--- src/rtl/axi4lite_req_master_if.sv ---
// AXI4-lite bus bundle with clock/reset; master and slave views.
// ALEN (address width) defaults to 32 when not defined externally.
`ifndef ALEN
`define ALEN 32
`endif

interface axi4lite (
  input logic aclk,
  input logic aresetn
);
  logic [`ALEN-1:0] awaddr;
  logic [2:0]       awprot;
  logic             awvalid;
  logic             awready;
  logic [63:0]      wdata;
  logic [7:0]       wstrb;
  logic             wvalid;
  logic             wready;
  logic [1:0]       bresp;
  logic             bvalid;
  logic             bready;
  logic [`ALEN-1:0] araddr;
  logic [2:0]       arprot;
  logic             arvalid;
  logic             arready;
  logic [63:0]      rdata;
  logic [1:0]       rresp;
  logic             rvalid;
  logic             rready;

  modport master (
    input  aclk, aresetn,
    output awaddr, awprot, awvalid,
    input  awready,
    output wdata, wstrb, wvalid,
    input  wready,
    input  bresp, bvalid,
    output bready,
    output araddr, arprot, arvalid,
    input  arready,
    input  rdata, rresp, rvalid,
    output rready
  );

  modport slave (
    input  aclk, aresetn,
    input  awaddr, awprot, awvalid,
    output awready,
    input  wdata, wstrb, wvalid,
    output wready,
    output bresp, bvalid,
    input  bready,
    input  araddr, arprot, arvalid,
    output arready,
    output rdata, rresp, rvalid,
    input  rready
  );
endinterface

--- src/rtl/axi4lite_req_master.sv ---
// Single-outstanding AXI4-lite initiator behind a valid/ready request port.
// Option: AXI4LITE_REQ_MASTER_ALIGN_CHECK_EN rejects misaligned requests locally.
`ifndef ALEN
`define ALEN 32
`endif

module axi4lite_req_master #(
  parameter logic [`ALEN-1:0] ADDR_MASK = {`ALEN{1'b1}}
) (
  axi4lite.master          bus,
  input  logic             req_valid,
  output logic             req_ready,
  input  logic             req_write,
  input  logic [`ALEN-1:0] req_addr,
  input  logic [63:0]      req_wdata,
  input  logic [7:0]       req_wstrb,
  output logic             rsp_valid,
  input  logic             rsp_ready,
  output logic             rsp_write,
  output logic [63:0]      rsp_rdata,
  output logic [1:0]       rsp_resp
);

  typedef enum logic [2:0] {
    IDLE, WR, WB, RA, RD, RSP
  } state_t;

  state_t           state_q, state_d;
  logic             req_ready_d;
  logic             awvalid_q, awvalid_d;
  logic             wvalid_q, wvalid_d;
  logic             bready_q, bready_d;
  logic             arvalid_q, arvalid_d;
  logic             rready_q, rready_d;
  logic [`ALEN-1:0] addr_q, addr_d;
  logic [63:0]      wdata_q, wdata_d;
  logic [7:0]       wstrb_q, wstrb_d;
  logic             rsp_valid_d;
  logic             rsp_write_d;
  logic [63:0]      rsp_rdata_d;
  logic [1:0]       rsp_resp_d;

`ifdef AXI4LITE_REQ_MASTER_ALIGN_CHECK_EN
  localparam logic [1:0] AXI4LITE_RESP_SLVERR = 2'b10;
  logic misaligned;
  assign misaligned = |req_addr[2:0];
`endif

  always_comb begin
    state_d     = state_q;
    req_ready_d = req_ready;
    awvalid_d   = awvalid_q;
    wvalid_d    = wvalid_q;
    bready_d    = bready_q;
    arvalid_d   = arvalid_q;
    rready_d    = rready_q;
    addr_d      = addr_q;
    wdata_d     = wdata_q;
    wstrb_d     = wstrb_q;
    rsp_valid_d = rsp_valid;
    rsp_write_d = rsp_write;
    rsp_rdata_d = rsp_rdata;
    rsp_resp_d  = rsp_resp;
    unique case (state_q)
      IDLE: begin
        if (req_valid && req_ready) begin
          addr_d      = req_addr & ADDR_MASK;
          wdata_d     = req_wdata;
          wstrb_d     = req_wstrb;
          req_ready_d = 1'b0;
`ifdef AXI4LITE_REQ_MASTER_ALIGN_CHECK_EN
          if (misaligned) begin
            state_d     = RSP;
            rsp_valid_d = 1'b1;
            rsp_write_d = req_write;
            rsp_rdata_d = '0;
            rsp_resp_d  = AXI4LITE_RESP_SLVERR;
          end else
`endif
          if (req_write) begin
            state_d   = WR;
            awvalid_d = 1'b1;
            wvalid_d  = 1'b1;
          end else begin
            state_d   = RA;
            arvalid_d = 1'b1;
          end
        end
      end
      WR: begin
        if (awvalid_q && bus.awready) awvalid_d = 1'b0;
        if (wvalid_q && bus.wready)   wvalid_d  = 1'b0;
        if (!awvalid_d && !wvalid_d) begin
          state_d  = WB;
          bready_d = 1'b1;
        end
      end
      WB: begin
        if (bus.bvalid && bready_q) begin
          state_d     = RSP;
          bready_d    = 1'b0;
          rsp_valid_d = 1'b1;
          rsp_write_d = 1'b1;
          rsp_rdata_d = '0;
          rsp_resp_d  = bus.bresp;
        end
      end
      RA: begin
        if (bus.arready) begin
          state_d   = RD;
          arvalid_d = 1'b0;
          rready_d  = 1'b1;
        end
      end
      RD: begin
        if (bus.rvalid && rready_q) begin
          state_d     = RSP;
          rready_d    = 1'b0;
          rsp_valid_d = 1'b1;
          rsp_write_d = 1'b0;
          rsp_rdata_d = bus.rdata;
          rsp_resp_d  = bus.rresp;
        end
      end
      RSP: begin
        if (rsp_ready) begin
          state_d     = IDLE;
          rsp_valid_d = 1'b0;
          req_ready_d = 1'b1;
        end
      end
      default: state_d = IDLE;
    endcase
  end

  always_ff @(posedge bus.aclk) begin
    if (!bus.aresetn) begin
      state_q   <= IDLE;
      req_ready <= 1'b1;
      awvalid_q <= 1'b0;
      wvalid_q  <= 1'b0;
      bready_q  <= 1'b0;
      arvalid_q <= 1'b0;
      rready_q  <= 1'b0;
      addr_q    <= '0;
      wdata_q   <= '0;
      wstrb_q   <= '0;
      rsp_valid <= 1'b0;
      rsp_write <= 1'b0;
      rsp_rdata <= '0;
      rsp_resp  <= '0;
    end else begin
      state_q   <= state_d;
      req_ready <= req_ready_d;
      awvalid_q <= awvalid_d;
      wvalid_q  <= wvalid_d;
      bready_q  <= bready_d;
      arvalid_q <= arvalid_d;
      rready_q  <= rready_d;
      addr_q    <= addr_d;
      wdata_q   <= wdata_d;
      wstrb_q   <= wstrb_d;
      rsp_valid <= rsp_valid_d;
      rsp_write <= rsp_write_d;
      rsp_rdata <= rsp_rdata_d;
      rsp_resp  <= rsp_resp_d;
    end
  end

  // Address is shared by both channels; only one is ever valid.
  assign bus.awaddr  = addr_q;
  assign bus.araddr  = addr_q;
  assign bus.awprot  = 3'b000;
  assign bus.arprot  = 3'b000;
  assign bus.awvalid = awvalid_q;
  assign bus.wvalid  = wvalid_q;
  assign bus.wdata   = wdata_q;
  assign bus.wstrb   = wstrb_q;
  assign bus.bready  = bready_q;
  assign bus.arvalid = arvalid_q;
  assign bus.rready  = rready_q;

endmodule

--- src/flat_wrapper.sv ---
// flat-port wrapper written by rule: the top's interface ports become plain ports
module axi4lite_req_master_flat 
#(
  parameter logic [`ALEN-1:0] ADDR_MASK = {`ALEN{1'b1}}
)
  (req_valid, req_ready, req_write, req_addr, req_wdata, req_wstrb, rsp_valid, rsp_ready, rsp_write, rsp_rdata, rsp_resp, aclk, aresetn, bus_awaddr, bus_awprot, bus_awvalid, bus_awready, bus_wdata, bus_wstrb, bus_wvalid, bus_wready, bus_bresp, bus_bvalid, bus_bready, bus_araddr, bus_arprot, bus_arvalid, bus_arready, bus_rdata, bus_rresp, bus_rvalid, bus_rready);
  axi4lite bus_i (.aclk(aclk), .aresetn(aresetn));
  input  logic req_valid;
  output logic req_ready;
  input  logic req_write;
  input  logic [`ALEN-1:0] req_addr;
  input  logic [63:0] req_wdata;
  input  logic [7:0] req_wstrb;
  output logic rsp_valid;
  input  logic rsp_ready;
  output logic rsp_write;
  output logic [63:0] rsp_rdata;
  output logic [1:0] rsp_resp;
  input wire logic aclk;
  input wire logic aresetn;
  output wire logic [$bits(bus_i.awaddr)-1:0] bus_awaddr;
  output wire logic [$bits(bus_i.awprot)-1:0] bus_awprot;
  output wire logic [$bits(bus_i.awvalid)-1:0] bus_awvalid;
  input wire logic [$bits(bus_i.awready)-1:0] bus_awready;
  output wire logic [$bits(bus_i.wdata)-1:0] bus_wdata;
  output wire logic [$bits(bus_i.wstrb)-1:0] bus_wstrb;
  output wire logic [$bits(bus_i.wvalid)-1:0] bus_wvalid;
  input wire logic [$bits(bus_i.wready)-1:0] bus_wready;
  input wire logic [$bits(bus_i.bresp)-1:0] bus_bresp;
  input wire logic [$bits(bus_i.bvalid)-1:0] bus_bvalid;
  output wire logic [$bits(bus_i.bready)-1:0] bus_bready;
  output wire logic [$bits(bus_i.araddr)-1:0] bus_araddr;
  output wire logic [$bits(bus_i.arprot)-1:0] bus_arprot;
  output wire logic [$bits(bus_i.arvalid)-1:0] bus_arvalid;
  input wire logic [$bits(bus_i.arready)-1:0] bus_arready;
  input wire logic [$bits(bus_i.rdata)-1:0] bus_rdata;
  input wire logic [$bits(bus_i.rresp)-1:0] bus_rresp;
  input wire logic [$bits(bus_i.rvalid)-1:0] bus_rvalid;
  output wire logic [$bits(bus_i.rready)-1:0] bus_rready;
  assign bus_awaddr = bus_i.awaddr;
  assign bus_awprot = bus_i.awprot;
  assign bus_awvalid = bus_i.awvalid;
  assign bus_i.awready = bus_awready;
  assign bus_wdata = bus_i.wdata;
  assign bus_wstrb = bus_i.wstrb;
  assign bus_wvalid = bus_i.wvalid;
  assign bus_i.wready = bus_wready;
  assign bus_i.bresp = bus_bresp;
  assign bus_i.bvalid = bus_bvalid;
  assign bus_bready = bus_i.bready;
  assign bus_araddr = bus_i.araddr;
  assign bus_arprot = bus_i.arprot;
  assign bus_arvalid = bus_i.arvalid;
  assign bus_i.arready = bus_arready;
  assign bus_i.rdata = bus_rdata;
  assign bus_i.rresp = bus_rresp;
  assign bus_i.rvalid = bus_rvalid;
  assign bus_rready = bus_i.rready;
  axi4lite_req_master #(.ADDR_MASK(ADDR_MASK)) u_core (.bus(bus_i), .req_valid(req_valid), .req_ready(req_ready), .req_write(req_write), .req_addr(req_addr), .req_wdata(req_wdata), .req_wstrb(req_wstrb), .rsp_valid(rsp_valid), .rsp_ready(rsp_ready), .rsp_write(rsp_write), .rsp_rdata(rsp_rdata), .rsp_resp(rsp_resp));
endmodule
--- config.mk ---
export PLATFORM = asap7
export DESIGN_NAME = axi4lite_req_master_flat
export DESIGN_NICKNAME = d
export VERILOG_FILES = /design/src/rtl/axi4lite_req_master_if.sv /design/src/rtl/axi4lite_req_master.sv /design/src/flat_wrapper.sv
export SDC_FILE = /design/constraint.sdc
export NUM_CORES = 1
export LEC_CHECK = 0
export BUFFER_PORTS_ARGS = -buffer_cell BUFx2_ASAP7_75t_R
export CAP_MARGIN = 20
export CORE_ASPECT_RATIO = 1.5
export CORE_MARGIN = 0.5
export CORE_UTILIZATION = 45
export CORNER = TC
export DETAILED_ROUTE_END_ITERATION = 10
export GPL_ROUTABILITY_DRIVEN = 0
export GPL_TIMING_DRIVEN = 0
export PLACE_DENSITY = 0.76
export SLEW_MARGIN = 20
export SYNTH_ARGS = -nofsm -noshare
export SYNTH_HDL_FRONTEND = slang
export SYNTH_SLANG_ARGS = --single-unit
--- constraint.sdc ---
# times in ps, capacitances in fF
create_clock -name aclk -period 290 [get_ports aclk]
set_input_delay 58 -clock aclk [delete_from_list [all_inputs] [get_ports aclk]]
set_output_delay 58 -clock aclk [all_outputs]
set_load 1 [all_outputs]
==> results of run 1 <==
## state kept, by name, indices dropped and copies added (netlist names)
signal / flops
u_core.bus.rready: 1
u_core.bus.wdata: 64
u_core.rsp_resp: 2
u_core.bus.wvalid: 1
u_core.rsp_rdata: 64
u_core.bus.bready: 1
u_core.state_q: 3
u_core.bus.awvalid: 1
u_core.rsp_valid: 1
u_core.rsp_write: 1
u_core.bus.arvalid: 1
u_core.bus.wstrb: 8
u_core.req_ready: 1
u_core.bus.araddr: 32
## through the flow
step | area, um^2 | instances | util, % | hold WS [ps] | worst slack (ps)
finish | 164 | 1612 | 63.6 | 11.0 | 14.6
global route | 164 | 1612 | 63.6 | 4.41 | 5.78
CTS | 161 | 1567 | 62.3 | 0.0160 | 15.7
detailed placement | 150 | 1473 | 58.2 | 59.4 | 15.9
global placement | 150 | 1473 | 58.2 | 59.0 | 16.6
floorplan | 118 | 937 | - | 56.6 | 37.6
## worst register-to-register path, delay by kind of cell (launching register included)
kind	cells	stage delay [ps]
buffers and inverters	3	93
AND/OR/NAND/NOR	3	69
flip-flops	1	53
AO/OA/AOI/OAI	2	47
## synth_stat cells, drive strengths merged
master	n	share of area, %
AO21	6	0.45
OR2	1	0.074
TIELO	1	0.037
NOR2	5	0.42
AND3	4	0.40
BUF	107	8.9
OA211	110	11
NAND2	109	8.2
OR4	4	0.35
INV	188	7.0
OR3	3	0.22
NOR3	1	0.14
DFFHQN	181	45
AND4	3	0.26
OA22	1	0.12
AND2	64	4.8
AOI21	2	0.20
AOI211	4	0.60
OAI21	1	0.099
OA21	136	12
AO22	1	0.12
## layout make-up
| class | instances | area [um^2] | area share [%] |
|---|---|---|---|
| Clock inverter | 2 | 0.146 | 0.0887 |
| Tie cell | 6 | 0.262 | 0.160 |
| Timing Repair Buffer | 497 | 36.2 | 22.0 |
| Inverter | 188 | 8.25 | 5.02 |
| Clock buffer | 30 | 6.02 | 3.66 |
| Multi-Input combinational cell | 455 | 46.0 | 28.0 |
| Sequential cell | 181 | 52.8 | 32.1 |
| Buffer | 107 | 10.5 | 6.38 |
| Tap cell | 146 | 4.26 | 2.59 |
## cells by family after synthesis
| logic type | synth area share, % |
|---|---|
| buffers and inverters | 15.9 |
| other | 0.0372 |
| and+or+nand+nor | 14.8 |
| AOI/OAI and AO/OA | 24.3 |
| DFF | 44.9 |
## power breakdown
| group | switching, mW | internal, mW | leakage [nW] |
|---|---|---|---|
| Sequential | 0.111 | 1.04 | 40.3 |
| Clock | 0.270 | 0.430 | 9.11 |
| Combinational | 0.616 | 0.683 | 121 |
## layer usage
layer | vias to the layer above | GRT usage, % | part of all wire [%] | wire (um)
M1 | 3946 | - | - | -
M2 | 4861 | 22.3 | 32 | 940
M3 | 687 | 25.3 | 51 | 1490
M4 | 231 | 5.06 | 11 | 318
M5 | 0 | 4.74 | 6.0 | 175
M6 | 0 | 0 | 0 | 0
M7 | - | 0 | 0 | 0
## final timing paths
check	to	cells after the start	from
max	u_core.rsp_rdata[47]	8	u_core.state_q[1]
min	u_core.rsp_rdata[28]	3	bus_rdata[28]
max reg2reg	u_core.rsp_rdata[47]	8	u_core.state_q[1]
min reg2reg	u_core.bus.bready	1	u_core.bus.bready
==> flow_summary.json, run 1 <==
{
  "cp.buffers_inverters": 3,
  "cts_tree": "built",
  "total_leakage_power_nw": 171,
  "skew_ps": 4.88,
  "antenna_cells_inserted": 0,
  "timing_worst_slew_pin_value_ps": 65.2,
  "pwr_density_cell_mw_per_mm2": 19100,
  "cp_max_fo": 10,
  "vdd_ir_drop_max_mv": 6.05,
  "remaining_drc_errors": 0,
  "post_drt_via_cell_ratio": 6.03,
  "cts_buffers": 17,
  "synthDistinctLibCells": 29,
  "clockBufferDepth": 2,
  "final-max-slew-violation-count": 0,
  "synth_warnings": 1,
  "mostFrequentLayoutCell": "BUFx2_ASAP7_75t_R",
  "global_route.usage.total_pct": 11.8,
  "cts.reportedPaths.clkPinSlew_ps": 18,
  "synth_sequential_area_ratio_pct": 44.9,
  "grt-ovfl-total": 0,
  "vias": 9725,
  "totalWireLength_um": 2930,
  "detail_route.iter0.violations": 198,
  "timing.reg2reg.setup_slack_ps": 15,
  "grt_pass1_wl_um": 4410,
  "clock_latency_ps": 87,
  "top_level_ports": 398,
  "endpoint_kind": "register",
  "rsz_0062_raised_after_global_routing": "false",
  "critical_path_arrival_ps": 349,
  "finalSetupTns_ps": 0,
  "fp.dieH_um": 20.8,
  "maxCapViolations": 0,
  "dp.final_hpwl_um": 2220,
  "max_freq_mhz": 3630,
  "vias_in_the_first_global_route": 9380,
  "cp-start-kind": "register",
  "crit_path_cell_trace": "BUFx6f -> NAND2x2 -> NOR2x2 -> NOR2x1 -> BUFx3 -> BUFx3 -> OA21x2 -> OA21x2",
  "syn-cell-area_um2": 118,
  "firstDrtPassIters": 4,
  "period_minus_slack_ps": 275,
  "final.fill_count": 1311,
  "postSynthAreaPerCell_um2": 0.126,
  "cp_top_delay_family": "buffers and inverters",
  "setup.worst_path.class": "register to register",
  "hp-class": "primary input to register",
  "port_buffers": 390,
  "drt.antenna.violating_nets": 0,
  "synth_cells": 932,
  "htree_num_levels": 4,
  "gates_resized_cts_repair": 0,
  "mostFrequentLayoutCells": "570 x BUFx2_ASAP7_75t_R, 187 x INVx1_ASAP7_75t_R, 181 x DFFHQNx1_ASAP7_75t_R, 136 x OA21x2_ASAP7_75t_R, 110 x OA211x2_ASAP7_75t_R",
  "pin_count_of_the_biggest_net_entering_global_routing": 17,
  "design.core.area_um2": 259,
  "worst_path_max_delay_cell": "DFFHQNx1_ASAP7_75t_R",
  "postCtsSetupBuffers": 0,
  "cts_hold_buffers": 62,
  "wire_per_inst_um": 1.81,
  "cts_sinks": 181,
  "layout_worst_path_cycle_share_pct": 95.0,
  "report.final.setup_viol": 0,
  "die_area_um2": 295,
  "num-nets-final": 1635,
  "power.total_mw": 3.14,
  "crit_path_max_incr_delay_ps": 53,
  "fraction_of_layout_cells_with_a_size_suffix_above_1_pct": 65.0,
  "synth-seq-cells": 181,
  "floorplan.die.width_um": 14.2,
  "final_hold_viol_count": 0,
  "rows": 73,
  "area_delta_synth_final_pct": 39.9,
  "timing.slew.headroom_pct": 79.6,
  "floorplan.initialDensity_pct": 45.4,
  "cp.required_ps": 363,
  "cts.root.buffer_cell": "BUFx4_ASAP7_75t_R",
  "run_status": "complete, no violations"
}
No activity file was read; power rests on OpenSTA's default activity.
==> inputs of run 2 (changes only) <==
--- a/config.mk
+++ b/config.mk
@@ -11,10 +11,12 @@
 export CORE_MARGIN = 0.5
 export CORE_UTILIZATION = 45
 export CORNER = TC
+export CTS_CLUSTER_DIAMETER = 8
 export DETAILED_ROUTE_END_ITERATION = 10
 export GPL_ROUTABILITY_DRIVEN = 0
 export GPL_TIMING_DRIVEN = 0
 export PLACE_DENSITY = 0.76
+export REMOVE_ABC_BUFFERS = 1
 export SLEW_MARGIN = 20
 export SYNTH_ARGS = -nofsm -noshare
 export SYNTH_HDL_FRONTEND = slang
==> run 2 against run 1 <==
Critical path depth did not move; clock power barely moved; combinational power barely moved; routed wire length fell by 1.9%; non-clock buffer count fell by 46; first-iteration DRC count rose by 1.5%; hold slack got worse by 2.8 ps; cell area fell by 0.43%; critical path type unchanged.
==> flow_summary.json, run 2 (synthesized netlist as in run 1, its figures left out) <==
{
  "m4_wirelength_um": 301,
  "htree_num_levels": 4,
  "rows": 73,
  "cp.required_ps": 361,
  "grt_pass1_wl_um": 4330,
  "endpoint_kind": "register",
  "total_leakage_power_nw": 172,
  "intPower_mw": 2.17,
  "cts.reportedPaths.clkPinSlew_ps": 19,
  "timing.slew.headroom_pct": 66.9,
  "post_drt_via_cell_ratio": 6.20,
  "cts.root.buffer_cell": "BUFx4_ASAP7_75t_R",
  "hold-worst-slack_ps": 8.22,
  "cts_sinks": 181,
  "netSwitchingPower_mw": 1.01,
  "clock_latency_ps": 87,
  "firstDrtPassIters": 4,
  "placed_cell_area_um2": 146,
  "setup.worst_path.class": "register to register",
  "clockBufferDepth": 2,
  "cp-start-kind": "register",
  "final_design_area_no_fill_um2": 164,
  "period_minus_slack_ps": 287,
  "p_seq_share_pct": 36.3,
  "layout_worst_path_cycle_share_pct": 98.9,
  "report.final.setup_viol": 0,
  "port_buffers": 391,
  "numPlacedInstances": 1401,
  "clkPwrFrac_pct": 22.0,
  "detail_route.iter0.violations": 201,
  "hp-class": "primary input to register",
  "timing_worst_slew_pin_value_ps": 106,
  "vdd_ir_drop_max_mv": 6.01,
  "dp.final_hpwl_um": 2020,
  "combinationalPowerShare_pct": 41.7,
  "critical_path_arrival_ps": 358,
  "floorplan.die.width_um": 14.2,
  "sw_frac_of_total_pct": 31.7,
  "worst_path_max_delay_cell": "DFFHQNx2_ASAP7_75t_R",
  "routedLengthm2_um": 917,
  "top_level_ports": 398,
  "grt-ovfl-total": 0,
  "cp.buffers_inverters": 4,
  "pwr_density_cell_mw_per_mm2": 19400,
  "fraction_of_layout_cells_with_a_size_suffix_above_1_pct": 64.6,
  "vias": 9715,
  "critPathMostFrequentCell": "BUFx12f_ASAP7_75t_R",
  "skew_ps": 5.91,
  "remaining_drc_errors": 0,
  "area_delta_synth_final_pct": 39.3,
  "timing.final.ws_setup_ps": 3.24,
  "die_area_um2": 295,
  "final_hold_viol_count": 0,
  "antenna_cells_inserted": 0,
  "num-nets-final": 1590,
  "cts_tree": "built",
  "vias_in_the_first_global_route": 9138,
  "crit_path_cell_trace": "NAND2x2 -> OR4x2 -> BUFx12f -> BUFx12f -> BUFx6f -> BUFx12f -> NAND2x1 -> OA211x2",
  "wl_m3_um": 1430,
  "run_status": "complete, no violations",
  "cp_top_delay_family": "buffers and inverters",
  "fp.dieH_um": 20.8,
  "global_route.usage.total_pct": 11.5,
  "floorplan.initialDensity_pct": 45.4,
  "mostFrequentLayoutCell": "BUFx2_ASAP7_75t_R",
  "pin_count_of_the_biggest_net_entering_global_routing": 81,
  "dp_slack_ps": -173,
  "cp_max_fo": 14,
  "wire_per_inst_um": 1.83,
  "layout.cells.non_filler": 1566,
  "drt.antenna.violating_nets": 0,
  "totalWireLength_um": 2870,
  "cts_buffers": 17,
  "design.core.area_um2": 259,
  "crit_path_max_incr_delay_ps": 66,
  "maxCapViolations": 0,
  "max_freq_mhz": 3490,
  "mostFrequentLayoutCells": "502 x BUFx2_ASAP7_75t_R, 186 x INVx1_ASAP7_75t_R, 178 x DFFHQNx1_ASAP7_75t_R, 136 x OA21x2_ASAP7_75t_R, 110 x OA211x2_ASAP7_75t_R",
  "final-max-slew-violation-count": 0
}
run 2: cell type report:
type	instances	area [um^2]
Fill cell	1197	95.0
Tap cell	146	4.26
Tie cell	6	0.262
Multi-Input combinational cell	456	46.5
Clock buffer	29	5.96
Inverter	188	8.27
Timing Repair Buffer	558	45.5
Clock inverter	2	0.175
Sequential cell	181	52.8
run 2: power by group through the flow:
| stage | combinational [mW] | clock [mW] | sequential, mW |
|---|---|---|---|
| CTS | 1.30 | 0.706 | 1.15 |
| global route | 1.38 | 0.728 | 1.16 |
| finish | 1.32 | 0.699 | 1.15 |
| global placement | 0.669 | 0 | 0.951 |
| detailed placement | 1.15 | 0 | 1.18 |
| floorplan | 0.566 | 0 | 1.00 |
run 2: path summary, 6_finish.rpt:
| kind | start | endpoint | slack (ps) | cells after the start |
|---|---|---|---|---|
| max | u_core.state_q[1] | u_core.bus.wdata[14] | 3 | 8 |
| max reg2reg | u_core.state_q[1] | u_core.bus.wdata[14] | 3 | 8 |
| min | bus_rdata[6] | u_core.rsp_rdata[6] | 8 | 3 |
| min reg2reg | u_core.bus.bready | u_core.bus.bready | 61 | 1 |
run 2: routing by layer:
| layer | global-route usage [%] | share of wire [%] |
|---|---|---|
| M2 | 22.1 | 32 |
| M3 | 23.7 | 50 |
| M4 | 4.14 | 10 |
| M5 | 6.15 | 7.6 |
| M6 | 0 | 0 |
| M7 | 0 | 0 |
run 2: what timing repair did:
item / in CTS / in global routing
endpoints found under the setup margin: 168 / 67
hold endpoints to repair: 63 / 45
cloned: 5 / 0
hold buffers: 63 / 45
pin swaps: 10 / 4
setup buffers: 25 / 4
resized for setup: 26 / 3
run 2: worst register-to-register path, stage by stage (launching register included):
cell	delay [ps]
DFFHQNx2_ASAP7_75t_R	66
NAND2x2_ASAP7_75t_R	13
OR4x2_ASAP7_75t_R	57
BUFx12f_ASAP7_75t_R	27
BUFx12f_ASAP7_75t_R	18
BUFx6f_ASAP7_75t_R	23
BUFx12f_ASAP7_75t_R	25
NAND2x1_ASAP7_75t_R	15
OA211x2_ASAP7_75t_R	29
run 2: through the flow:
step	total power, mW	utilization [%]	setup TNS (ps)
after CTS	3.15	61.9	-71.3
after global routing	3.27	63.3	-1.83
after global placement	1.62	54.1	-104225
final	3.18	63.3	0
after floorplan	1.57	-	-79015
after detailed placement	2.33	56.3	-9928
==> inputs of run 3 (changes only) <==
--- a/config.mk
+++ b/config.mk
@@ -15,6 +15,8 @@
 export DETAILED_ROUTE_END_ITERATION = 10
 export GPL_ROUTABILITY_DRIVEN = 0
 export GPL_TIMING_DRIVEN = 0
+export HOLD_SLACK_MARGIN = 15.0
+export MAX_ROUTING_LAYER = M5
 export PLACE_DENSITY = 0.76
 export REMOVE_ABC_BUFFERS = 1
 export SLEW_MARGIN = 20
==> run 3 against run 2 <==
Non-clock buffer count increased by 153; power rose by 1.8%; first-iteration DRC count up 26%; largest power group unchanged.
==> flow_summary.json, run 3 (synthesized netlist as in run 1, its figures left out) <==
{
  "run_status": "complete, no violations",
  "r2r.worst_path.cells": 7,
  "timing_worst_slew_pin_value_ps": 88.5,
  "hold-worst-slack_ps": 20.5,
  "total_leakage_power_nw": 183,
  "remaining_drc_errors": 0,
  "period_minus_slack_ps": 286,
  "setup.worst_path.class": "register to register",
  "placed_cell_area_um2": 146,
  "cts_tree": "built",
  "num-nets-final": 1743,
  "vias": 10600,
  "grt_pass1_wl_um": 4590,
  "floorplan.die.width_um": 14.2,
  "cts.root.buffer_cell": "BUFx4_ASAP7_75t_R",
  "top_level_ports": 398,
  "skew_ps": 6.06,
  "cts.reportedPaths.clkPinSlew_ps": 17,
  "multiInputGateArea_um2": 46.5,
  "fraction_of_layout_cells_with_a_size_suffix_above_1_pct": 68.0,
  "post_drt_via_cell_ratio": 6.16,
  "cp-start-kind": "register",
  "worstHoldPathCells": 4,
  "final-max-slew-violation-count": 0,
  "crit_path_cell_trace": "NAND2x2 -> OR4x2 -> BUFx6f -> BUFx6f -> BUFx6f -> NAND2x1 -> OA211x2",
  "power.total_mw": 3.23,
  "timing.slew.headroom_pct": 72.3,
  "rsz_0062_raised_after_global_routing": "true",
  "mostFrequentLayoutCells": "655 x BUFx2_ASAP7_75t_R, 186 x INVx1_ASAP7_75t_R, 178 x DFFHQNx1_ASAP7_75t_R, 136 x OA21x2_ASAP7_75t_R, 110 x OA211x2_ASAP7_75t_R",
  "design.core.area_um2": 259,
  "port_buffers": 391,
  "cts_buffers": 17,
  "final.fill_count": 1042,
  "timing.final.ws_setup_ps": 4.30,
  "mostFrequentLayoutCell": "BUFx2_ASAP7_75t_R",
  "max_freq_mhz": 3500,
  "rows": 73,
  "dp.final_hpwl_um": 2020,
  "report.final.setup_viol": 0,
  "floorplan.initialDensity_pct": 45.4,
  "cp.required_ps": 362,
  "die_area_um2": 295,
  "fp.dieH_um": 20.8,
  "antenna_cells_inserted": 0,
  "totalWireLength_um": 3200,
  "clockBufferDepth": 2,
  "pwr_density_cell_mw_per_mm2": 18500,
  "critPathMostFrequentCell": "BUFx6f_ASAP7_75t_R",
  "global_route.usage.total_pct": 15.7,
  "clock_latency_ps": 87,
  "pin_count_of_the_biggest_net_entering_global_routing": 81,
  "layout_worst_path_cycle_share_pct": 98.5,
  "numPlacedInstances": 1401,
  "maxCapViolations": 0,
  "dp_slack_ps": -173,
  "hp-class": "primary input to register",
  "crit_path_max_incr_delay_ps": 66,
  "firstDrtPassIters": 4,
  "grt-ovfl-total": 0,
  "hold_end": "u_core.bus.awvalid",
  "layout.cells.non_filler": 1719,
  "cp_max_fo": 21,
  "final_hold_viol_count": 0,
  "crit-reg2reg-launch": "u_core.state_q[1]",
  "timing.rr.end": "u_core.bus.wdata[0]",
  "htree_num_levels": 4,
  "wire_per_inst_um": 1.86,
  "critical_path_arrival_ps": 358,
  "cts_sinks": 181,
  "timing.reg2reg.setup_slack_ps": 4,
  "worst_path_max_delay_cell": "DFFHQNx2_ASAP7_75t_R",
  "drt.antenna.violating_nets": 0,
  "seqCellArea_um2": 52.8,
  "hold_path.startpoint": "bus_awready",
  "final_design_area_no_fill_um2": 175,
  "vias_in_the_first_global_route": 9806,
  "area_delta_synth_final_pct": 48.7,
  "detail_route.iter0.violations": 254,
  "endpoint_kind": "register",
  "vdd_ir_drop_max_mv": 5.96
}
-- run 3: cell count changes in the layout (fill, tap and decap cells not counted) --
cell                change
BUFx2_ASAP7_75t_R     +153
BUFx4_ASAP7_75t_R       +1
BUFx6f_ASAP7_75t_R      -1
-- run 3: worst max-delay path, delay by kind of cell (launching register included) --
kind	cells	cell delay, ps
and+or+nand+nor	3	81
buffers and inverters	3	81
DFF	1	66
AOI/OAI and AO/OA	1	30
-- run 3: how the worst max path moves through the flow --
stage	start	endpoint	slack, ps	depth (start not counted)
2_1_floorplan	u_core.state_q[2]	u_core.req_ready	-679	4
3_3_place_gp	u_core.state_q[2]	u_core.bus.wstrb[4]	-804	3
3_5_place_dp	u_core.state_q[2]	u_core.bus.araddr[13]	-173	12
4_1_cts	u_core.state_q[1]	u_core.bus.wstrb[4]	-6	10
5_1_grt	u_core.state_q[1]	u_core.bus.araddr[0]	-3	7
6_report	u_core.state_q[1]	u_core.bus.wdata[0]	4	7
-- run 3: what timing repair did --
action	CTS	global route
gates resized for setup	26	3
hold buffers	174	87
pin swaps	10	5
endpoints found under the hold margin	175	87
setup endpoints to repair	168	69
cloned	5	2
setup buffers	24	4
-- run 3: layout make-up --
| type | count | area share, % |
|---|---|---|
| Clock buffer | 29 | 3.41 |
| Clock inverter | 2 | 0.100 |
| Inverter | 188 | 4.73 |
| Multi-Input combinational cell | 456 | 26.6 |
| Sequential cell | 181 | 30.2 |
| Tap cell | 146 | 2.44 |
| Tie cell | 6 | 0.150 |
| Timing Repair Buffer | 711 | 32.4 |
-- run 3: per-stage QoR --
stage	utilization [%]	setup TNS, ps
6_report	67.6	0
2_1_floorplan	-	-79015
5_1_grt	67.6	-13.5
3_3_place_gp	54.1	-104252
4_1_cts	65.0	-72.7
3_5_place_dp	56.3	-9946
-- run 3: per-layer routing --
layer	vias to the layer above	track usage (%)	wire length [um]
M7	-	-	0
M6	0	-	0
M5	0	5.63	207
M4	268	4.20	304
M3	776	25.6	1680
M2	5379	23.5	1010
M1	4164	-	-
-- run 3: power by group --
part | switching, mW | internal, mW
registers | 0.120 | 1.04
clock network | 0.272 | 0.428
logic | 0.647 | 0.729
total | 1.04 | 2.19
